File: config.mk
export PLATFORM = ihp-sg13g2
export DESIGN_NAME = nv_nvdla_cmac_core_macn
export DESIGN_NICKNAME = d
export VERILOG_FILES = /design/src/rtl/nv_nvdla_cmac_core_macn.sv
export SDC_FILE = /design/constraint.sdc
export NUM_CORES = 2
export LEC_CHECK = 0
export BUFFER_PORTS_ARGS = -buffer_cell sg13g2_buf_2
export CORE_MARGIN = 20
export CORE_UTILIZATION = 40
export CTS_BUF_LIST = sg13g2_buf_8
export CTS_CLUSTER_SIZE = 8
export DETAILED_ROUTE_END_ITERATION = 7
export PLACE_DENSITY_LB_ADDON = 0.25
export SLEW_MARGIN = 20
export SYNTH_ARGS = -nofsm -noshare
export SYNTH_HDL_FRONTEND = slang
export SYNTH_SLANG_ARGS = --single-unit
File: constraint.sdc
create_clock -name nvdla_core_clk -period 9 [get_ports nvdla_core_clk]
set_clock_uncertainty 0.1 [all_clocks]
set_input_delay 0.9 -clock nvdla_core_clk [delete_from_list [all_inputs] [get_ports nvdla_core_clk]]
set_output_delay 0.9 -clock nvdla_core_clk [all_outputs]
set_load 0.03 [all_outputs]
File: src/rtl/nv_nvdla_cmac_core_macn.sv
// ---------------------------------------------------------------------------
// nv_nvdla_cmac_core_macn
//
// One MAC cell of the convolution core: an ATOMC-lane signed dot product per
// atom, summed and accumulated over a configurable number of atoms (a group).
// At the end of each group it emits the saturated accumulation as a one-cycle
// pulse.
//
// Pipeline:  stage 1 = lane products, stage 2 = adder tree, stage 3 = accumulator
//            and output registers. The last atom of a group accepted in cycle T
//            produces mac_out_pvld in cycle T+3. The pipeline sustains one atom
//            per cycle.
//
// Ports
//   nvdla_core_clk   core clock, rising edge
//   nvdla_core_rstn  synchronous active-low reset
//   cfg_reg_en       config strobe: latches cfg_acc_len and flushes the datapath
//   cfg_acc_len      atoms per group (0 behaves as 1)
//   dat_actv_*       feature atom: packed lanes, per-lane non-zero mask, valid
//   wt_actv_*        weight atom: same packing
//   mac_out_data     signed accumulated result (held between pulses)
//   mac_out_pvld     one-cycle result-valid pulse
//   mac_out_sat      saturation seen anywhere in the group (held with data)
// ---------------------------------------------------------------------------
module nv_nvdla_cmac_core_macn #(
    parameter int ATOMC     = 8,
    parameter int BPE       = 8,
    parameter int ACC_GUARD = 4,
    localparam int SUM_W    = 2*BPE + $clog2(ATOMC),
    localparam int ACC_W    = SUM_W + ACC_GUARD
) (
    input  logic                   nvdla_core_clk,
    input  logic                   nvdla_core_rstn,
    input  logic                   cfg_reg_en,
    input  logic [7:0]             cfg_acc_len,
    input  logic [ATOMC*BPE-1:0]   dat_actv_data,
    input  logic [ATOMC-1:0]       dat_actv_nz,
    input  logic                   dat_actv_pvld,
    input  logic [ATOMC*BPE-1:0]   wt_actv_data,
    input  logic [ATOMC-1:0]       wt_actv_nz,
    input  logic                   wt_actv_pvld,
    output logic [ACC_W-1:0]       mac_out_data,
    output logic                   mac_out_pvld,
    output logic                   mac_out_sat
);

    localparam int PROD_W = 2*BPE;
    localparam logic [ACC_W-1:0] ACC_MAX = {1'b0, {(ACC_W-1){1'b1}}};
    localparam logic [ACC_W-1:0] ACC_MIN = {1'b1, {(ACC_W-1){1'b0}}};

    // A config strobe takes priority: an atom presented alongside it is dropped.
    logic atom_accept;
    assign atom_accept = dat_actv_pvld & wt_actv_pvld & ~cfg_reg_en;

    // -----------------------------------------------------------------------
    // Stage 1: per-lane products
    // -----------------------------------------------------------------------
    logic signed [PROD_W-1:0] prod_next [ATOMC];
    logic signed [PROD_W-1:0] prod_reg  [ATOMC];

    genvar gi;
    generate
        for (gi = 0; gi < ATOMC; gi++) begin : g_lane
            logic signed [BPE-1:0]    dat_op;
            logic signed [BPE-1:0]    wt_op;
            logic signed [PROD_W-1:0] lane_prod;
            assign dat_op = dat_actv_data[gi*BPE +: BPE];
            assign wt_op  = wt_actv_data[gi*BPE +: BPE];
            // Operands are sign-extended first so the low PROD_W bits of the
            // product are the exact signed result.
            assign lane_prod = PROD_W'(dat_op) * PROD_W'(wt_op);
            // A zero in either mask means the lane carries no contribution.
            assign prod_next[gi] = (dat_actv_nz[gi] & wt_actv_nz[gi]) ? lane_prod : '0;
        end
    endgenerate

    // Data-only registers: validity travels in the stage valid bits, so these
    // need no reset and load only when an atom is taken.
    always_ff @(posedge nvdla_core_clk) begin
        if (atom_accept) begin
            for (int i = 0; i < ATOMC; i++) begin
                prod_reg[i] <= prod_next[i];
            end
        end
    end

    // -----------------------------------------------------------------------
    // Stage 2: adder tree (SUM_W is wide enough that the sum is exact)
    // -----------------------------------------------------------------------
    logic signed [SUM_W-1:0] sum_next;
    logic signed [SUM_W-1:0] sum_reg;
    logic                    s1_vld_reg;
    logic                    s2_vld_reg;

    always_comb begin
        sum_next = '0;
        for (int i = 0; i < ATOMC; i++) begin
            sum_next = sum_next + SUM_W'(prod_reg[i]);
        end
    end

    always_ff @(posedge nvdla_core_clk) begin
        if (s1_vld_reg) begin
            sum_reg <= sum_next;
        end
    end

    // -----------------------------------------------------------------------
    // Stage 3: saturating accumulator, group counter, output registers
    // -----------------------------------------------------------------------
    logic signed [ACC_W-1:0] acc_reg;
    logic [7:0]              acc_len_reg;
    logic [7:0]              grp_cnt_reg;
    logic                    sticky_reg;
    logic [ACC_W-1:0]        out_data_reg;
    logic                    out_pvld_reg;
    logic                    out_sat_reg;

    logic signed [ACC_W:0]   acc_base;
    logic signed [ACC_W:0]   acc_total;
    logic                    acc_ovf;
    logic [ACC_W-1:0]        acc_next;
    logic                    sticky_next;
    logic                    grp_last;

    always_comb begin
        // The first atom of a group starts from zero instead of the old value.
        acc_base = '0;
        if (grp_cnt_reg != 8'd0) begin
            acc_base = {acc_reg[ACC_W-1], acc_reg};
        end
        // One extra bit of headroom: the top two bits disagree exactly when
        // the true sum is outside the ACC_W range.
        acc_total = acc_base + (ACC_W+1)'(sum_reg);
        acc_ovf   = acc_total[ACC_W] ^ acc_total[ACC_W-1];
        acc_next  = acc_total[ACC_W-1:0];
        if (acc_ovf) begin
            acc_next = acc_total[ACC_W] ? ACC_MIN : ACC_MAX;
        end
        sticky_next = sticky_reg | acc_ovf;
        grp_last    = (grp_cnt_reg == acc_len_reg - 8'd1);
    end

    always_ff @(posedge nvdla_core_clk) begin
        if (!nvdla_core_rstn) begin
            s1_vld_reg   <= 1'b0;
            s2_vld_reg   <= 1'b0;
            acc_reg      <= '0;
            acc_len_reg  <= 8'd1;
            grp_cnt_reg  <= 8'd0;
            sticky_reg   <= 1'b0;
            out_data_reg <= '0;
            out_pvld_reg <= 1'b0;
            out_sat_reg  <= 1'b0;
        end else if (cfg_reg_en) begin
            // Flush everything in flight; the last published result is kept.
            acc_len_reg  <= (cfg_acc_len == 8'd0) ? 8'd1 : cfg_acc_len;
            s1_vld_reg   <= 1'b0;
            s2_vld_reg   <= 1'b0;
            acc_reg      <= '0;
            grp_cnt_reg  <= 8'd0;
            sticky_reg   <= 1'b0;
            out_pvld_reg <= 1'b0;
        end else begin
            s1_vld_reg   <= atom_accept;
            s2_vld_reg   <= s1_vld_reg;
            out_pvld_reg <= 1'b0;
            if (s2_vld_reg) begin
                acc_reg <= acc_next;
                if (grp_last) begin
                    grp_cnt_reg  <= 8'd0;
                    sticky_reg   <= 1'b0;
                    out_data_reg <= acc_next;
                    out_sat_reg  <= sticky_next;
                    out_pvld_reg <= 1'b1;
                end else begin
                    grp_cnt_reg  <= grp_cnt_reg + 8'd1;
                    sticky_reg   <= sticky_next;
                end
            end
        end
    end

    assign mac_out_data = out_data_reg;
    assign mac_out_pvld = out_pvld_reg;
    assign mac_out_sat  = out_sat_reg;

endmodule

# Yosys cells after proc, flatten, opt, wreduce, memory -nomap -nowiden
# Memories as Yosys holds them, arrays and structs flattened.
# Index checks and enable logic that the tools add are counted.
word_totals:
  regBits: 86
  ram_bits: 128
  in_bits: 157
  out_inout_bits: 25
  word_cells: 67
  memories: 1
classes:
  addsub: 10
  n_mul: 8
  eq_ne: 1
  n_mux: 17
  bitwise_logic: 15
  n_reduce_logical: 5
mem_list:
  columns: ["name", "words", "word_bits", "rd", "rd_ports_with_merged_regs", "write_ports", "line_no", "text"]
  rows:
  - ["prod_reg", 8, 16, 8, 0, 8, "59", "logic signed [PROD_W-1:0] prod_reg [ATOMC];"]
op_table:
  columns: ["op", "n"]
  rows:
  - ["multiplier 8 x 8 -> 16 bit", 8]
  - ["two-way mux 16 bit", 8]
  - ["adder 19 x 16 -> 19 bit", 4]
  - ["two-way mux 23 bit", 2]
  - ["adder 24 x 19 -> 24 bit", 1]
  - ["two-way mux 24 bit", 1]
  - ["adder 18 x 16 -> 19 bit", 1]
  - ["adder 17 x 16 -> 18 bit", 1]
  - ["adder 16 x 16 -> 17 bit", 1]
  - ["two-way mux 8 bit", 2]
  - ["AND 1 bit", 10]
  - ["adder 8 x 1 -> 8 bit, second input constant", 1]
  - ["== test 8 bit", 1]
  - ["logical NOT 8 bit", 1]
  - ["nonzero test 8 bit", 1]
  - ["subtractor 8 x 1 -> 8 bit, second input constant", 1]
  - ["two-way mux 1 bit", 4]
  - ["NOT 1 bit", 3]
  - ["AND reduction 3 bit", 1]
  - ["OR reduction 3 bit", 1]
  - ["OR reduction 2 bit", 1]
  - ["OR 1 bit", 1]
  - ["XOR 1 bit", 1]

# Logic depth before layout (Yosys ltp)
depth:
  word_depth: 7
  ltp_mapped: 28
  mapped_depth_nobuf: 20

# Worst setup path after synthesis
# No wires, ideal clock.
synth_timing:
  kind: "in2reg"
  start: "input port dat_actv_data[50]"
  end: "memory prod_reg[1][46] in the netlist's numbering"
  setup_time_ns: 0.128
  arrival_time_ns: 3.615
  t_required_ns: 8.772
  path_slack_ns: 5.156
  path_stages: 26
  path_buffers: 6
  cell_sequence: "buf_8 -> and4_1 -> buf_2 -> xnor2_1 -> xnor2_1 -> xnor2_1 -> o21ai_1 -> buf_2 -> a221oi_1 -> nor4_2 -> and3_1 -> buf_8 -> nor2_2 -> o21ai_1 -> buf_8 -> o21ai_1 -> nand4_1 -> a221oi_1 -> buf_4 -> o21ai_1 -> and2_1 -> a21o_2 -> a21oi_2 -> o21ai_1 -> xor2_1 -> o21ai_1"
synth_rtl:
  columns: ["item", "line_no", "text"]
  rows:
  - ["from (decl)", "36", "input logic [ATOMC*BPE-1:0] dat_actv_data,"]
  - ["to (decl)", "59", null]

==> impl_metrics.ini <==
[status]
outcome = completed

[power]
ir_drop_mv = 18.8
p_int_uw = 3780
seqPwrFrac = 0.256
power_density_nw_per_um2 = 96.7
power_uw = 6910
comb_power_share = 0.668
power.leakage_uw = 6.87
sw_frac_of_total = 0.452
p_clk_frac = 0.076
p_switching_uw = 3120

[sta]
max_freq_mhz = 224
setup_viol = 0
fin_hold_ws_ps = 185
worstMarginPinSlew_ps = 998
slew_headroom = 0.602
min_period_ps = 4460
setup-tns-final_ps = 0
final_max_slew_viol_count = 0
rsz0062_at_grt = false
hold_viol = 0
setup_slack_ps = 4540
fin_crit_sh = 0.496
fanout_violations = 0

[cts]
root_buffer = buf_8
cts_tree = built
cts.path.max_buffers = 3
clk_pin_slew_ps = 40
postCtsSetupBuffers = 0
clkSinkCount = 214
htreeDepth = 2
cts_hold_buf = 0
cts_made_buffers = 32
post_cts_resized = 0
insertion_delay_ps = 290

[critical_path]
required_ps = 9060
end_kind = flop
r2r-end = sum_reg[18]
setup.worst_path.class = input pin to flop
crit_path_start_kind = input pin
path_max_fanout = 7
critPathArrivalTime_ps = 4520
rr_worst_depth = 20
r2r_slack_ps = 5330
r2r-start = prod_reg[0][1]

[die]
start_util = 0.406
die_x_um = 465
die_y_um = 465
taps = 0
coreArea_um2 = 178000
pin_count = 182
placementRows = 111
die_area_um2 = 216000

[route]
route.detailed.drc = 0
avgViaCountPerCell = 6.06
wl_um = 145000
final_antenna_net_count = 0
drt_iter0_drc = 1854
vias = 39191
wl_per_cell_um = 22.4
drtPass1Iterations = 5

[logic_synthesis]
synth_top_cell_by_area = xnor2_1
syn_inst = 6485
synth-main-ff-cell = dfrbpq_1
post-synth-top-count-cell = nand2_1
synthTopCellsByCount = 909 x nand2_1, 845 x xnor2_1, 753 x o21ai_1, 564 x nor2_1, 486 x buf_1
seq_area_frac_synth = 0.145
synthTopCellsByArea = xnor2_1 17%, dfrbpq_1 14%, o21ai_1 9.4%
avgSynthCellArea_um2 = 11.2
synth_top_area_share = 0.170
synth.distinct_cells = 40
synth_area_um2 = 72300
yosys_warnings = 1
synth.ff_latch_count = 214

[place]
dp_hpwl_um = 123000
dp_slack_ps = 4340
globalplace.congestion = 0.480
place.port_buffers = 181

[cells_and_area]
drive_above_1_share = 0.0388
largest_register_ffs = 128
multi_input_area_um2 = 53500
nFillCells = 11862
postLayoutCoreUtil = 0.401
fin_nets = 6621
antennaDiodeCount = 0
seq_area_um2 = 10500
area_growth_pct = -1.23

[run]
drv_cap = 0

[global_route]
grt.overflow.total = 0
grt_max_degree = 9
grt_pass1_vias = 37375
grt_first_pass_wirelength_um = 229000
antenna_found_initial = 0
grt_use_total = 0.0835

[min_path]
hold_path.class = flop to flop
hold_depth = 2
hold_end = sticky_reg
hold_path.startpoint = sticky_reg
==> power by group through the flow <==
stage | clock (uW) | combinational (uW) | sequential (uW)
6_report | 528 | 4610 | 1770
5_1_grt | 572 | 5150 | 1800
4_1_cts | 535 | 4620 | 1770
3_5_place_dp | 0 | 4600 | 1790
3_3_place_gp | 0 | 4530 | 1780
2_1_floorplan | 0 | 4080 | 1600
==> worst max-delay path, cell delays in order <==
cell,delay (ps)
buf_2,100
buf_1,150
buf_1,170
and4_1,260
xnor2_1,130
xnor2_1,120
xnor2_1,150
o21ai_1,220
a221oi_1,140
nor4_2,250
and3_1,230
nor2_2,40
o21ai_1,270
o21ai_1,200
nand4_1,80
a221oi_1,180
o21ai_1,210
a21oi_2,90
nor4_2,160
a21oi_2,90
o21ai_1,150
xor2_1,150
o21ai_1,70
==> cell type report <==
type	count	share of cell area
multi-input combinational	5300	0.749
tie	214	0.0217
clock inverter	1	0.000102
sequential	214	0.147
timing repair buffer	522	0.0576
inverter	180	0.0137
clock buffer	33	0.0109
==> routing by layer <==
layer | global-route usage | routed length, um | vias up
Metal1 | - | - | 20982
Metal2 | 0.209 | 78200 | 17420
Metal3 | 0.132 | 62300 | 787
Metal4 | 0.0000767 | 4500 | 2
Metal5 | 0 | 0 | -
==> per-stage QoR <==
step | std cells | area, um^2
3_5_place_dp | 6430 | 70600
6_report | 6464 | 71400
4_1_cts | 6464 | 71400
3_3_place_gp | 6430 | 70600
2_1_floorplan | 6698 | 73900
5_1_grt | 6464 | 71400
==> layout by cell type (no fill, tap or decap), types with 4 or more instances in the layout <==
cell type and instances:
dfrbpq_1 214, nand2b_1 216, or2_1 137, and3_1 26, nand2_1 909, o21ai_1 753
xnor2_1 845, nor3_1 103, a21o_1 94, nor4_1 18, a21oi_2 10, xor2_1 233
tiehi 214, nor2_1 564, nor2_2 7, nand4_1 62, a221oi_1 73, and4_1 9
or3_1 28, nand3_1 150, mux2_1 55, inv_1 179, or4_1 4, nand3b_1 37
a22oi_1 166, buf_8 33, nor2b_1 156, and2_1 200, a21oi_1 427, nand2_2 10
buf_1 341, buf_2 181
==> how the worst max path moves through the flow <==
stage                      start         endpoint  slack, ps
2_1_floorplan  dat_actv_data[50]  prod_reg[1][46]       5160
3_3_place_gp    wt_actv_data[50]  prod_reg[1][46]       4460
3_5_place_dp    wt_actv_data[50]  prod_reg[1][46]       4340
4_1_cts        dat_actv_data[52]  prod_reg[1][46]       4650
5_1_grt        dat_actv_data[52]  prod_reg[1][46]       4270
6_report        wt_actv_data[50]  prod_reg[1][46]       4540
==> cell families (layout without fill, tap and decap cells) <==
logic type | after synthesis | count (layout) | synth area share
XOR/XNOR | 1078 | 1078 | 0.216
buffers and inverters | 970 | 736 | 0.115
AND/OR/NAND/NOR | 2642 | 2642 | 0.303
flip-flops | 214 | 214 | 0.145
multiplexers | 55 | 55 | 0.0138
AO/OA/AOI/OAI | 1525 | 1525 | 0.207
other | 1 | 214 | 0.000100
Power figures use the tool's default switching activity.
